$ cat src/rtl/cpu_pkg.sv
// cpu_pkg: shared types and constants for the 8-bit CPU control path.
//   state_t : control FSM states (HALT only reachable with CU_HALT_INST_EN)
//   OP_*    : upper-nibble opcodes of the instruction byte; IR[7]=1 is ALU class
//   PC_W    : program counter / memory address width
//   REG_AW  : register-file address width
package cpu_pkg;

  localparam int PC_W   = 10;
  localparam int REG_AW = 2;

  localparam logic [3:0] OP_LOAD  = 4'b0000;
  localparam logic [3:0] OP_STORE = 4'b0001;
  localparam logic [3:0] OP_JMP   = 4'b0010;
  localparam logic [3:0] OP_HALT  = 4'b0011;

  typedef enum logic [2:0] {
    FETCH = 3'd0,
    EXEC  = 3'd1,
    ADDR  = 3'd2,
    MEM   = 3'd3,
    HALT  = 3'd4
  } state_t;

  // Opcodes that carry a second (address) byte.
  function automatic logic is_two_byte(input logic [7:0] ir);
    return (ir[7:4] == OP_LOAD) || (ir[7:4] == OP_STORE) || (ir[7:4] == OP_JMP);
  endfunction

endpackage

$ cat src/rtl/cpu_control_unit_if.sv
// cpu_control_unit_if: memory bus plus datapath control signals.
//   inst  : memory read data for the current amem (driven by memory side)
//   amem  : memory address
//   aa/ab : register-file read addresses (ab also sources store data)
//   ad    : register-file write address
//   wr    : register write enable
//   md    : write-back select (0 = ALU, 1 = memory data)
//   mw    : memory write strobe
// master = control unit, slave = memory/datapath.
interface cpu_control_unit_if;
  import cpu_pkg::*;

  logic [7:0]        inst;
  logic [PC_W-1:0]   amem;
  logic [REG_AW-1:0] aa;
  logic [REG_AW-1:0] ab;
  logic [REG_AW-1:0] ad;
  logic              wr;
  logic              md;
  logic              mw;

  modport master (input inst, output amem, aa, ab, ad, wr, md, mw);
  modport slave  (output inst, input amem, aa, ab, ad, wr, md, mw);

endinterface

$ cat src/rtl/cu_decoder.sv
// cu_decoder: purely combinational output decode of the control unit.
//   state_i : current FSM state
//   ir_i    : instruction register
//   ar_i    : address register (low byte of effective address)
//   pc_i    : program counter
//   amem_o, aa_o, ab_o, ad_o, wr_o, md_o, mw_o : bus / datapath controls
// With IR=0 (reset) every register address decodes to 0 and all strobes are 0.
module cu_decoder
  import cpu_pkg::*;
(
  input  state_t            state_i,
  input  logic [7:0]        ir_i,
  input  logic [7:0]        ar_i,
  input  logic [PC_W-1:0]   pc_i,
  output logic [PC_W-1:0]   amem_o,
  output logic [REG_AW-1:0] aa_o,
  output logic [REG_AW-1:0] ab_o,
  output logic [REG_AW-1:0] ad_o,
  output logic              wr_o,
  output logic              md_o,
  output logic              mw_o
);

  logic [REG_AW-1:0] r_fld;
  logic [REG_AW-1:0] s_fld;

  assign r_fld = ir_i[3:2];
  assign s_fld = ir_i[1:0];

  always_comb begin
    amem_o = pc_i;
    aa_o   = r_fld;
    ab_o   = s_fld;
    ad_o   = r_fld;
    wr_o   = 1'b0;
    md_o   = 1'b0;
    mw_o   = 1'b0;

    unique case (state_i)
      EXEC: begin
        // Only the ALU class writes back; the remaining 0xxx opcodes here are NOPs.
        if (ir_i[7]) wr_o = 1'b1;
      end
      MEM: begin
        amem_o = {s_fld, ar_i};
        if (ir_i[7:4] == OP_LOAD) begin
          wr_o = 1'b1;
          md_o = 1'b1;
        end else if (ir_i[7:4] == OP_STORE) begin
          // Store data comes out of read port B, so point it at r.
          aa_o = r_fld;
          ab_o = r_fld;
          mw_o = 1'b1;
        end
      end
      default: ;
    endcase
  end

endmodule

$ cat src/rtl/cpu_control_unit.sv
// cpu_control_unit: multi-cycle fetch/execute sequencer for the 8-bit CPU.
//   clk   : system clock, rising edge
//   rst_n : asynchronous active-low reset
//   bus   : cpu_control_unit_if.master (inst in; amem/aa/ab/ad/wr/md/mw out)
// Parameter RESET_PC sets the PC value loaded on reset.
// Optional macro CU_HALT_INST_EN: opcode 0011 halts until reset; otherwise NOP.
module cpu_control_unit
  import cpu_pkg::*;
#(
  parameter logic [PC_W-1:0] RESET_PC = 10'h000
)(
  input  logic                 clk,
  input  logic                 rst_n,
  cpu_control_unit_if.master   bus
);

  state_t          state_q, state_d;
  logic [PC_W-1:0] pc_q, pc_d;
  logic [7:0]      ir_q, ir_d;
  logic [7:0]      ar_q, ar_d;

  always_ff @(posedge clk or negedge rst_n) begin
    if (!rst_n) begin
      state_q <= FETCH;
      pc_q    <= RESET_PC;
      ir_q    <= 8'h00;
      ar_q    <= 8'h00;
    end else begin
      state_q <= state_d;
      pc_q    <= pc_d;
      ir_q    <= ir_d;
      ar_q    <= ar_d;
    end
  end

  always_comb begin
    state_d = state_q;
    pc_d    = pc_q;
    ir_d    = ir_q;
    ar_d    = ar_q;

    unique case (state_q)
      FETCH: begin
        ir_d = bus.inst;
        pc_d = pc_q + PC_W'(1);   // wraps 1023 -> 0 naturally
        if (bus.inst[7])
          state_d = EXEC;
        else if (is_two_byte(bus.inst))
          state_d = ADDR;
`ifdef CU_HALT_INST_EN
        else if (bus.inst[7:4] == OP_HALT)
          state_d = HALT;
`endif
        else
          state_d = EXEC;
      end
      EXEC: state_d = FETCH;
      ADDR: begin
        ar_d = bus.inst;
        if (ir_q[7:4] == OP_JMP) begin
          pc_d    = {ir_q[1:0], bus.inst};
          state_d = FETCH;
        end else begin
          pc_d    = pc_q + PC_W'(1);
          state_d = MEM;
        end
      end
      MEM:  state_d = FETCH;
      HALT: state_d = HALT;
      default: state_d = FETCH;
    endcase
  end

  cu_decoder u_dec (
    .state_i (state_q),
    .ir_i    (ir_q),
    .ar_i    (ar_q),
    .pc_i    (pc_q),
    .amem_o  (bus.amem),
    .aa_o    (bus.aa),
    .ab_o    (bus.ab),
    .ad_o    (bus.ad),
    .wr_o    (bus.wr),
    .md_o    (bus.md),
    .mw_o    (bus.mw)
  );

endmodule

$ cat src/flat_wrapper.sv
// flat-port wrapper written by rule: the top's interface ports become plain ports
module cpu_control_unit_flat import cpu_pkg::*;
#(
  parameter logic [PC_W-1:0] RESET_PC = 10'h000
)
  (clk, rst_n, bus_inst, bus_amem, bus_aa, bus_ab, bus_ad, bus_wr, bus_md, bus_mw);
  cpu_control_unit_if bus_i ();
  input  logic clk;
  input  logic rst_n;
  input wire logic [$bits(bus_i.inst)-1:0] bus_inst;
  output wire logic [$bits(bus_i.amem)-1:0] bus_amem;
  output wire logic [$bits(bus_i.aa)-1:0] bus_aa;
  output wire logic [$bits(bus_i.ab)-1:0] bus_ab;
  output wire logic [$bits(bus_i.ad)-1:0] bus_ad;
  output wire logic [$bits(bus_i.wr)-1:0] bus_wr;
  output wire logic [$bits(bus_i.md)-1:0] bus_md;
  output wire logic [$bits(bus_i.mw)-1:0] bus_mw;
  assign bus_i.inst = bus_inst;
  assign bus_amem = bus_i.amem;
  assign bus_aa = bus_i.aa;
  assign bus_ab = bus_i.ab;
  assign bus_ad = bus_i.ad;
  assign bus_wr = bus_i.wr;
  assign bus_md = bus_i.md;
  assign bus_mw = bus_i.mw;
  cpu_control_unit #(.RESET_PC(RESET_PC)) u_core (.clk(clk), .rst_n(rst_n), .bus(bus_i));
endmodule
$ cat config.mk
export PLATFORM = ihp-sg13g2
export DESIGN_NAME = cpu_control_unit_flat
export DESIGN_NICKNAME = d
export VERILOG_FILES = /design/src/rtl/cpu_pkg.sv /design/src/rtl/cpu_control_unit_if.sv /design/src/rtl/cu_decoder.sv /design/src/rtl/cpu_control_unit.sv /design/src/flat_wrapper.sv
export SDC_FILE = /design/constraint.sdc
export NUM_CORES = 1
export LEC_CHECK = 0
export BUFFER_PORTS_ARGS = -buffer_cell sg13g2_buf_2
export CAP_MARGIN = 10
export CORE_AREA = 20 20 127 130
export CTS_BUF_LIST = sg13g2_buf_2
export CTS_CLUSTER_SIZE = 8
export DETAILED_ROUTE_END_ITERATION = 12
export DIE_AREA = 0 0 147 150
export SLEW_MARGIN = 20
export SYNTH_ARGS = -nofsm -noshare
export SYNTH_HDL_FRONTEND = slang
export SYNTH_SLANG_ARGS = --single-unit
$ cat constraint.sdc
create_clock -name clk -period 1.4 [get_ports clk]
set_clock_uncertainty 0.1 [all_clocks]
set_input_delay 0 -clock clk [delete_from_list [all_inputs] [get_ports clk]]
set_output_delay 0 -clock clk [all_outputs]
set_load 0.02 [all_outputs]
==> results summary, run 1 <==
The via count of the first global-routing pass came out at 1298. The mapped netlist covers 2770 sq um. The synthesized net count came out at 156. For this run, global-route usage on Metal4 was measured as 0%. The critical path is of the reg -> out type. The area enclosed by the die boundary is 22100 sq um. The flip-flop and latch area came out at 1420 sq um. The vertical extent of the die came out at 150 um. The effective utilization at floorplan is 24.5%.

Traced cell by cell, the critical path runs through nand3b_1, nor4_2, and2_2, mux2_1, buf_2. TritonCTS built the clock tree. Dividing the final minimum period by the clock period gives 92.3%. The max-fanout violation count came out at 0. The startpoint identified for the worst register-to-register timing path is u_core.state_q[0]$_DFF_PN0_.

The detailed router's first-iteration violation count is 29. The post-placement setup slack is 0.266 ns. The net switching power figure came out at 1.00 mW.

The register share of total power is 55.2%. Measured against its own limit, the worst slew margin works out to 89.2%. The number of buffers inserted to repair setup after CTS came out at 0. The fraction of final layout cells with drive strength greater than 1 came out at 22.6%. The design received a total of 0 well taps at floorplan. Tracing the worst setup path back leads to its startpoint at u_core.state_q[0]$_DFF_PN0_. In this run the most critical hold path is launched from u_core.ar_q[7]$_DFFE_PN0P_.

The fraction of power spent switching nets is 29.6%. The number of nets still failing antenna checks after routing is 0. The H-tree was split into 3 levels. The worst-case vdd ir drop is 5.37 mV. The global routing usage summed across all routing layers came out at 3.52%. The total number of clock tree sinks came out at 29.

The summed negative setup slack over all endpoints is 0 ns. The number of violations of the max-capacitance limit came out at 0. The number of fillers in the final layout came out at 771.

The standard-cell row count is 28. Clock tree synthesis selected as its root buffer the cell buf_2. STA classifies the critical path endpoint as an output port. The flow ran to the end, and the final reports show no timing, DRC or antenna violations. In this run, the clock network consumes 9.5% of the power.

The via total after detailed routing is 1218. For this run, global-route usage on Metal2 was measured as 8.14%. The total count of max-transition violations in the final report came out at 0. Entering global routing, the biggest net connects 9 pins. The net count of the finished layout came out at 208. The multi-input combinational cells in the finished layout cover a total of 1210 sq um. The clock insertion delay at the later pin of the skew report is 0.24 ns. The synthesized netlist cell count came out at 146.

The number of different library cells used by synthesis comes to 29. The final-report setup violation count is 0. The number of top-level pins is 29. The delay of the slowest cell on the worst path came out at 0.23 ns. The synthesized design contains 29 register bits. Power spread over the standard cell area amounts to 1030 nW/um^2.

The highest attainable clock frequency came out at 774 MHz. The clock passes through at most 2 buffers. The final critical-path required period is 1.29 ns. For this design, the slowest cell found on the critical path is dfrbpq_1. Summed over all nets, the half-perimeter wirelength after detailed placement is 4180 um. For the pin with the worst max-slew slack, the measured transition is 0.271 ns. The sum of internal, switching and leakage power is 3.40 mW. The global-route wire length before repair is 8360 um. The final routed wirelength across all metal layers came out at 5390 um. The overflow left after global routing is 0. The average instance area after synthesis came out at 19.0 sq um. Global routing used 6.18% of the available Metal3 tracks.

Once layout is done, the placed cells without fillers occupy 3290 sq um. Ranked by total cell area, the synthesized netlist is headed by dfrbpq_1, mux2_1, nand2_1. The total core area came out at 11300 sq um. The count of input and output buffers came out at 28. The count of warnings emitted by yosys is 1. After detailed routing, the average wire length per cell comes to 27.1 um. The number of iterations in the first detailed-routing pass came out at 4. The signal arrival time at the worst endpoint came out at 1.19 ns.

Summed over all cells, the static leakage comes to 513 nW. Among all flip-flop cells after synthesis, the most frequent one is dfrbpq_1. After clock tree synthesis, the clock-pin slew on the worst setup and hold paths is 0.05 ns. The min-delay analysis places its worst path in the category reg -> reg. The count of final hold-check violations came out at 0. The placed instances occupy a cell area of 3040 sq um. The number of antenna diodes came out at 0. The post-layout worst setup margin is 0.108 ns. The synthesized design spends more area on one cell type than any other, namely dfrbpq_1.

After detailed routing, the number of remaining DRC violations is 0. The worst setup path is launched from a flop. The synthesis-to-finish area growth came out at 18.8%. The required time reported for the critical path endpoint is 1.30 ns. The sequential fraction of the synthesis area came out at 51.3%. The internal power of the cells totals 2.39 mW. The layer with the highest usage after global routing is Metal2.

The power share of the combinational group came out at 35.3%. The final weighted congestion in routability-driven placement is 0.492. Using the TritonRoute via totals, the vias-per-cell ratio works out to 6.12. The largest fanout of any net on the critical path is 5.

The number of antenna violations at the first check in global routing is 0. The clock buffer count from CTS is 9. Setup repair after global routing left no endpoint under its margin. The worst hold margin came out at 0.194 ns.

The share of the synthesized area in the top cell type is 51.3%. The die is 147 um wide.
per-stage QoR:
stage	std cells	utilization, %
final	199	29.2
after CTS	199	29.1
after global routing	199	29.2
after floorplan	146	-
after global placement	178	26.9
after detailed placement	178	26.9
power by group through the flow:
stage | combinational, mW | clock [mW] | sequential (mW)
finish | 1.20 | 0.323 | 1.88
global route | 1.31 | 0.364 | 1.91
CTS | 1.23 | 0.335 | 1.88
detailed placement | 1.20 | 0 | 1.89
global placement | 1.19 | 0 | 1.88
floorplan | 0.873 | 0 | 1.81
worst max-delay path, delay by kind of cell (launching register included):
kind,cells,cell delay [ns]
muxes,1,0.16
and+or+nand+nor,3,0.46
buffers and inverters,1,0.10
DFF,1,0.23
registers in the layout, summed over array words and instances, names as in the netlist:
signal / count
u_core.ar_q: 8
u_core.ir_q: 8
u_core.state_q: 3
u_core.pc_q: 10
cell type report:
cell class	count	share of cell area, %
timing repair buffer	52	15.6
clock inverter	3	0.497
multi-input combinational	98	36.8
sequential	29	43.3
inverter	8	1.32
clock buffer	9	2.48
path summary, 6_finish.rpt:
path / depth (start not counted) / slack, ns / end
setup / recovery: 5 / 0.11 / bus_ab[1]
hold / removal: 2 / 0.19 / u_core.ar_q[7]$_DFFE_PN0P_
setup reg to reg: 6 / 0.24 / u_core.state_q[0]$_DFF_PN0_
hold reg to reg: 2 / 0.19 / u_core.ar_q[7]$_DFFE_PN0P_
max in group asynchronous: 3 / 0.64 / u_core.ar_q[1]$_DFFE_PN0P_
min in group asynchronous: 2 / 0.28 / u_core.pc_q[0]$_DFFE_PN0P_
synth_stat cells, types with 2 or more instances:
master	count
nor2_2	2
mux2_1	26
nor2_1	2
a21o_1	2
dfrbpq_1	29
and4_1	3
nand3_1	5
and2_1	2
or2_1	2
o21ai_1	11
xor2_1	6
a22oi_1	2
nand2_1	16
buf_1	6
inv_1	8
nand4_1	8
buf_2	4
layout by cell type (no fill, tap or decap), types with 2 or more instances in the layout:
| cell | Yosys | layout |
|---|---|---|
| a21o_1 | 2 | 2 |
| a22oi_1 | 2 | 2 |
| and4_1 | 3 | 3 |
| buf_1 | 6 | 13 |
| buf_2 | 4 | 39 |
| dfrbpq_1 | 29 | 28 |
| dlygate4sd3_1 | 0 | 9 |
| inv_1 | 8 | 11 |
| mux2_1 | 26 | 26 |
| nand2_1 | 16 | 16 |
| nand3_1 | 5 | 5 |
| nand4_1 | 8 | 8 |
| nor2_1 | 2 | 2 |
| nor2_2 | 2 | 2 |
| o21ai_1 | 11 | 11 |
| or2_1 | 2 | 2 |
| xor2_1 | 6 | 6 |
metal layers:
metal | wire length (um) | vias up | share of wire, %
Metal1 | - | 636 | -
Metal2 | 2610 | 559 | 48
Metal3 | 2670 | 23 | 50
Metal4 | 106 | 0 | 2.0
Metal5 | 0 | - | 0
cell families after synthesis:
family | count (synthesis) | share of synthesized area, %
XOR/XNOR | 6 | 3.15
AND/OR/NAND/NOR | 49 | 17.3
flip-flops | 29 | 51.3
buffers and inverters | 19 | 4.98
multiplexers | 26 | 17.0
AO/OA/AOI/OAI | 17 | 6.16
timing repair:
action                                 in CTS  in global routing
pin swaps                                   0                  1
resized for setup                           1                  3
hold buffers                                9                  0
endpoints found under the hold margin      30                  0
setup endpoints to repair                   2                  7
No activity file was read; power rests on OpenSTA's default activity.
==> run 2: changes to the inputs <==
--- a/config.mk
+++ b/config.mk
@@ -5,13 +5,14 @@
 export SDC_FILE = /design/constraint.sdc
 export NUM_CORES = 1
 export LEC_CHECK = 0
+export ABC_AREA = 1
 export BUFFER_PORTS_ARGS = -buffer_cell sg13g2_buf_2
 export CAP_MARGIN = 10
-export CORE_AREA = 20 20 127 130
+export CORE_AREA = 20 20 126 129
 export CTS_BUF_LIST = sg13g2_buf_2
 export CTS_CLUSTER_SIZE = 8
 export DETAILED_ROUTE_END_ITERATION = 12
-export DIE_AREA = 0 0 147 150
+export DIE_AREA = 0 0 146 149
 export SLEW_MARGIN = 20
 export SYNTH_ARGS = -nofsm -noshare
 export SYNTH_HDL_FRONTEND = slang
==> constraint.sdc (replaced) <==
create_clock -name clk -period 1.4 [get_ports clk]
set_clock_uncertainty 0.1 [all_clocks]
set_input_delay 0.14 -clock clk [delete_from_list [all_inputs] [get_ports clk]]
set_output_delay 0.14 -clock clk [all_outputs]
set_load 0.02 [all_outputs]
==> results summary, run 2 <==
The worst-case vdd ir drop came out at 7.45 mV (+39%). The critical path starts at u_core.state_q[0]$_DFF_PN0_. The CTS tree is done. Leaving out fill and tap cells, the most frequent cell in the layout is buf_2. The number of cells on the worst reg-to-reg path is 8 (+2). Sorting the synthesized cells by how often they occur yields nand2_1, dfrbpq_1, inv_1, a21oi_1, o21ai_1. The number of violations of the max-capacitance limit is 0 (unchanged).

The number of levels in the clock H-tree came out at 3 (unchanged). The Metal2 wire length was 3160 um (+21%). The post-detailed-route DRC marker count came to 0 (unchanged).

The share of the synthesized area in the top cell type is 51.9% (+0.51 points). The number of nets still failing antenna checks after routing was 0 (unchanged). The number of antenna diodes came out at 0 (unchanged).

The leakage power of the design came out at 502 nW (-2.2%). The number of top-level pins is 29 (unchanged). The clock transition at the registers of the reported paths is 0.06 ns (about the same).

The worst setup path is captured at an output port. The final weighted congestion in routability-driven placement is 0.480 (-2.4%). The number of fillers in the final layout came out at 770 (-0.13%).

The library cells used most frequently in the layout, excluding fill and tap cells, are buf_2, inv_1, nand2_1. The standard-cell row count came out at 28 (unchanged). The tree is rooted in a buf_2.

The via total after detailed routing was 1454 (+19%). The max-fanout violation count is 0 (unchanged). The run finished, with violations left. The period utilization is 101% (+9.1 points). The most numerous cell on the critical path is buf_2. The fraction of final layout cells with drive strength greater than 1 came out at 21.3% (-1.3 points). The global-route wire length before repair is 9040 um (+8.1%).

The total of flip-flops plus latches after synthesis came out at 29 (unchanged). The number of distinct library cells after synthesis was 22 (-24%). Setup repair after global routing could not meet its margin everywhere.

The number of iterations in the first detailed-routing pass is 4 (unchanged). The count of non-filler cells in the finished layout came out at 253 (+27%). The signal arrival time at the worst endpoint came to 1.18 ns (about the same).

The register with the most flip-flops in the final layout is u_core.pc_q. The synthesized net count is 203 (+30%). The total core area came out at 11200 sq um (-0.90%).

The total count of max-transition violations in the final report came out at 0 (unchanged). In the final layout, the registers with the most flip-flops are u_core.pc_q (10), u_core.ar_q (8), u_core.ir_q (8). The slew at the pin with the worst max-slew slack is 0.243 ns (-0.0285 ns). The synthesis-to-finish area growth came out at 21.1%. The multi-input combinational cell area is 1080 sq um (-11%). The flip-flop and latch area is 1420 sq um (+0.13%).

The final-report setup violation count is 2 (+2). The destination of the worst register-to-register timing path is u_core.pc_q[4]$_DFFE_PN0P_. The vertical extent of the die came out at 149 um (-0.67%).

The total standard cell area after synthesis is 2740 sq um (-0.98%). The global routing usage summed across all routing layers came out at 3.89% (+0.37 points). The number of antenna violations at the first check in global routing is 0 (unchanged).

The post-detailed-route via-to-cell ratio came to 5.75 (-6.1%). The slack of the worst reg-to-reg path is 0.10 ns (-0.14 ns). The flip-flop count of the largest register after layout is 10 (unchanged). The detailed router's first-iteration violation count is 80 (+180%). The number of placed instances with taps included is 232 (+30%). The overflow left after global routing came out at 0 (unchanged). The mean routed wirelength per cell is 23.8 um (-12%). dfrbpq_1 takes more of the synthesized area than any other cell.

The net count of the finished layout came to 262 (+26%). The area enclosed by the die boundary came out at 21800 sq um (-1.3%). The effective utilization at floorplan is 24.5% (about the same). The highest attainable clock frequency came out at 704 MHz (-9.0%). The count of input and output buffers is 28 (unchanged). The number of tap cells added at floorplan is 0 (unchanged). The pin count of the biggest net entering global routing came out at 9 (unchanged). The slowest stage of the critical path belongs to the cell dfrbpq_2. The sum of Metal3 wire segment lengths after detailed routing was 2660 um (-0.45%). The sum of internal, switching and leakage power came to 3.34 mW (-1.6%). The cell family with the largest share of critical-path delay is simple AND/OR/NAND/NOR gates. The final reports fail on setup timing. The most used flip-flop cell after synthesis is dfrbpq_1. The maximum buffer depth of the clock tree was 2 (unchanged). The count of warnings emitted by yosys is 1 (unchanged). The final critical-path required period came out at 1.42 ns (+0.128 ns). The clock insertion delay at the later pin of the skew report was 0.24 ns (about the same). The worst hold path belongs to the class in -> reg.

The synthesized netlist cell count is 193 (+32%). The logic depth of the worst setup path including buffers is 8 (+3). The total length of routed Metal4 wires came out at 208 um (+96%). The final routed wirelength across all metal layers is 6020 um (+12%). STA classifies the critical path startpoint as a flop. The sequential fraction of the synthesis area came to 51.9% (+0.51 points). The count of final hold-check violations is 0 (unchanged). The required time reported for the critical path endpoint is 1.16 ns (-0.14 ns). The placed wire-length estimate after detailed placement is 4600 um (+10%).

The largest fanout of any net on the critical path came out at 5 (unchanged). The power per cell area is 1010 nW/um^2 (-2.4%). The horizontal die dimension came out at 146 um (-0.68%). The worst hold margin came out at 0.0316 ns (-0.162 ns). The average instance area after synthesis was 14.2 sq um (-25%). The critical path goes through nand3_1, nor2_1, inv_2, nor4_2, buf_2, nand2_2, o21ai_1, buf_2. The post-layout worst setup margin came out at -0.0197 ns (-0.128 ns).

The clock buffer count from CTS came to 9 (unchanged). The most critical setup path has its endpoint at bus_ab[1]. The worst reg2reg path startpoint is u_core.state_q[2]$_DFF_PN0_. The delay of the slowest cell on the worst path came to 0.22 ns (about the same). The number of buffers and inverters on the critical path came out at 3 (+2).

By instance count, the leading cell after synthesis is nand2_1. The total number of clock tree sinks is 29 (unchanged). The worst setup path category is reg -> out. The via count of the first global-routing pass is 1454 (+12%). Ranked by total cell area, the synthesized netlist is headed by dfrbpq_1, nand2_1, a21oi_1. The relative slew slack came out at 90.3% (+1.1 points).
==> run 2: final cells by class <==
| class | count | area share (%) |
|---|---|---|
| Sequential cell | 29 | 42.9 |
| Multi-Input combinational cell | 124 | 32.5 |
| Timing Repair Buffer | 57 | 16.1 |
| Inverter | 31 | 5.42 |
| Clock buffer | 9 | 2.46 |
| Clock inverter | 3 | 0.492 |
==> run 2: worst min path at each step <==
stage                                     start                          end  depth (start not counted)
global placement    u_core.state_q[1]$_DFF_PN0_  u_core.state_q[2]$_DFF_PN0_                          1
global route                        bus_inst[5]   u_core.ir_q[5]$_DFFE_PN0P_                          3
CTS                                 bus_inst[3]   u_core.ir_q[3]$_DFFE_PN0P_                          3
floorplan                                 rst_n   u_core.ar_q[0]$_DFFE_PN0P_                          0
finish                              bus_inst[3]   u_core.ir_q[3]$_DFFE_PN0P_                          3
detailed placement  u_core.state_q[1]$_DFF_PN0_  u_core.state_q[2]$_DFF_PN0_                          1
==> run 2: repair_timing <==
action | 4_1_cts | 5_1_grt
hold endpoints to repair | 3 | 0
cloned | 0 | 0
pin swaps | 2 | 4
setup buffers | 5 | 4
setup endpoints to repair | 7 | 11
hold buffers | 3 | 0
gates resized for setup | 4 | 12
==> run 2: cells by family (layout without fill, tap and decap cells) <==
| logic type | count (synthesis) | after routing | synth area share, % |
|---|---|---|---|
| xor gates and xnor gates | 2 | 2 | 1.06 |
| buffers and inverters | 40 | 100 | 9.40 |
| and+or+nand+nor | 70 | 70 | 19.9 |
| DFF | 29 | 29 | 51.9 |
| AOI/OAI and AO/OA | 52 | 52 | 17.7 |
==> run 2: worst register-to-register path: cells and delay by family, from the launching register on <==
kind	cells	stage delay [ns]
AO/OA/AOI/OAI	2	0.19
AND/OR/NAND/NOR	2	0.21
flip-flops	1	0.19
buffers and inverters	4	0.51
==> run 2: through the flow <==
step / util, % / TNS, ns / area (sq um) / setup slack [ns]
floorplan: - / 0 / 2740 / 0.0000625
global route: 29.7 / -0.295 / 3320 / -0.115
CTS: 29.2 / -0.0202 / 3260 / -0.00755
global placement: 27.4 / 0 / 3060 / 0.210
detailed placement: 27.4 / 0 / 3060 / 0.155
finish: 29.7 / -0.0360 / 3320 / -0.0197
==> run 2: power by group <==
group          internal, mW  switching (mW)
registers              1.64           0.165
logic                 0.459           0.751
clock network         0.132           0.199
==> run 2: layer usage <==
metal	global-route usage [%]	up-vias	share of wire, %
Metal5	0	-	0
Metal4	0	0	3.5
Metal1	-	764	-
Metal2	9.69	654	52
Metal3	6.32	36	44
==> run 3: changes to the inputs <==
==> constraint.sdc (replaced) <==
create_clock -name clk -period 1.4 [get_ports clk]
set_clock_uncertainty 0.1 [all_clocks]
set_input_delay 0.14 -clock clk [delete_from_list [all_inputs] [get_ports clk]]
set_output_delay 0.14 -clock clk [all_outputs]
set_load 0.05 [all_outputs]
==> results summary, run 3 (synthesis gave the netlist of run 2 again) <==
The flow ran to the end, but the final reports show violations. The final reports fail on setup timing. The flip-flop count of the largest register after layout is 10 (unchanged). The final routed wirelength across all metal layers is 6180 um (+2.7%). The period utilization is 102% (+1.0 points). The mean routed wirelength per cell is 23.3 um (-2.0%).

The clock insertion delay at the later pin of the skew report came out at 0.26 ns (+0.02 ns). The clock transition at the registers of the reported paths is 0.05 ns (about the same). The net count of the finished layout is 270 (+3.1%). The final critical-path required period is 1.43 ns (+0.0141 ns). The final-report setup violation count came out at 5 (+3). The global routing usage on Metal2 is 9.63% (-0.065 points). The summed negative setup slack over all endpoints was -0.114 ns (-0.0780 ns).

The slack of the worst reg-to-reg path came to 0.12 ns (+0.02 ns). The final weighted congestion in routability-driven placement is 0.487 (+1.5%). The layer with the highest usage after global routing is Metal2. The slew at the pin with the worst max-slew slack is 0.223 ns (-0.0202 ns). The horizontal die dimension came to 146 um (unchanged).

The standard-cell row count is 28 (unchanged). The worst reg2reg path startpoint is u_core.state_q[0]$_DFF_PN0_. The post-placement setup slack came out at 0.0511 ns (-0.104 ns). The worst-case vdd ir drop is 7.93 mV (+6.4%). The number of levels in the clock H-tree came out at 3 (unchanged). The post-detailed-route via-to-cell ratio is 5.63 (-2.0%). The worst hold margin is 0.0180 ns (-0.0136 ns). The total number of clock tree sinks was 29 (unchanged).

The detailed router's first-iteration violation count was 54 (-33%). The total core area came out at 11200 sq um (unchanged). CTS placed an instance of buf_2 at the clock tree root. The relative slew slack is 91.1% (+0.80 points). The global routing usage summed across all routing layers came out at 3.88% (-0.0093 points). The CTS tree is done. STA classifies the critical path startpoint as a flop. The number of top-level pins is 29 (unchanged). The fraction of final layout cells with drive strength greater than 1 is 29.8% (+8.5 points). The number of placed instances with taps included is 229 (-1.3%). In the layout the commonest cells are inv_1, nand2_1, buf_2. The number of nets still failing antenna checks after routing is 0 (unchanged).

The destination of the worst register-to-register timing path is u_core.pc_q[3]$_DFFE_PN0P_. The global-route wire length before repair came out at 8980 um (-0.64%). The max-fanout violation count came out at 0 (unchanged). The number of iterations in the first detailed-routing pass is 4 (unchanged). The number of tap cells added at floorplan is 0 (unchanged). In this run the worst setup path terminates at bus_amem[9]. The via total after detailed routing is 1493 (+2.7%). The pin count of the biggest net entering global routing came out at 9 (unchanged). The count of final hold-check violations came to 0 (unchanged).

The post-layout worst setup margin was -0.0338 ns (-0.0141 ns). The number of cells on the worst reg-to-reg path is 9 (+1). The maximum buffer depth of the clock tree came out at 2 (unchanged). The min-delay analysis places its worst path in the category in -> reg. The leakage power of the design came to 481 nW (-4.1%). The area enclosed by the die boundary came out at 21800 sq um (unchanged). The Metal4 usage in global routing is 0% (unchanged). Setup repair after global routing could not meet its margin everywhere. The largest fanout of any net on the critical path is 8 (+3). The count of input and output buffers came to 28 (unchanged).

STA classifies the critical path endpoint as an output port. The overflow left after global routing came out at 0 (unchanged). The clock buffer count from CTS is 9 (unchanged). The number of antenna violations at the first check in global routing is 0 (unchanged). The via count of the first global-routing pass came out at 1514 (+4.1%). The count of non-filler cells in the finished layout came out at 265 (+4.7%). The worst setup path category is reg -> out. The required time reported for the critical path endpoint is 1.16 ns (about the same). The number of antenna diodes is 0 (unchanged). In this run the worst setup path begins at u_core.state_q[2]$_DFF_PN0_. The effective utilization at floorplan is 24.5% (unchanged). The placed wire-length estimate after detailed placement is 4500 um (-2.2%).

From synthesis to final layout, the design area changed by 38.3%. The highest attainable clock frequency was 697 MHz (-0.99%). The power per cell area is 1090 nW/um^2 (+8.2%). The vertical extent of the die is 149 um (unchanged). The number of violations of the max-capacitance limit is 0 (unchanged). The largest registers in the layout are u_core.pc_q (10), u_core.ar_q (8), u_core.ir_q (8). The post-detailed-route DRC marker count came out at 0 (unchanged).

The signal arrival time at the worst endpoint came to 1.19 ns (about the same). Ranked by flip-flop count, first place goes to u_core.pc_q. The global-route track usage on Metal3 is 6.33% (+0.016 points). The total count of max-transition violations in the final report came out at 0 (unchanged).
-- run 3: per-stage QoR --
stage | utilization [%] | total power, mW | area, sq um
2_1_floorplan | - | 2.84 | 2760
3_3_place_gp | 27.4 | 3.27 | 3060
3_5_place_dp | 27.4 | 3.29 | 3060
4_1_cts | 31.1 | 3.86 | 3480
5_1_grt | 33.9 | 4.35 | 3790
6_report | 33.9 | 4.13 | 3790
-- run 3: critical path: stages, from the launching register on --
cell and delay [ns]:
dfrbpq_2 0.19, inv_2 0.03, nand3_1 0.11, buf_1 0.11
buf_8 0.08, buf_16 0.07, buf_16 0.07, o21ai_1 0.11
buf_4 0.16
-- run 3: worst min-delay path by stage --
stage,from,end,slack (ns),cells after the start
2_1_floorplan,rst_n,u_core.ar_q[0]$_DFFE_PN0P_,0.14,0
3_3_place_gp,u_core.state_q[1]$_DFF_PN0_,u_core.state_q[2]$_DFF_PN0_,0.16,1
3_5_place_dp,u_core.state_q[1]$_DFF_PN0_,u_core.state_q[2]$_DFF_PN0_,0.16,1
4_1_cts,bus_inst[3],u_core.ir_q[3]$_DFFE_PN0P_,0.0005,3
5_1_grt,bus_inst[4],u_core.ar_q[4]$_DFFE_PN0P_,0.006,3
6_report,bus_inst[4],u_core.ar_q[4]$_DFFE_PN0P_,0.02,3
-- run 3: power by group --
part | total, mW | internal [mW] | switching (mW)
Combinational | 1.93 | 0.787 | 1.15
Sequential | 1.80 | 1.63 | 0.166
Clock | 0.400 | 0.186 | 0.214
-- run 3: area by class of cell --
cell class | instances | area [sq um]
clock inverter | 3 | 16.3
fill | 764 | 7390
clock buffer | 13 | 118
multi-input combinational | 124 | 1160
sequential | 29 | 1420
inverter | 31 | 180
timing repair buffer | 65 | 896
-- run 3: layer usage --
metal / routed length [um] / part of all wire (%) / up-vias
Metal1: - / - / 785
Metal2: 3310 / 54 / 674
Metal3: 2770 / 45 / 34
Metal4: 103 / 1.7 / 0
Metal5: 0 / 0 / -
-- run 3: what timing repair did --
item	CTS	global route
hold endpoints to repair	10	3
pin swaps	4	5
hold buffers	5	2
setup endpoints to repair	7	15
setup buffers	33	6
resized for setup	24	37
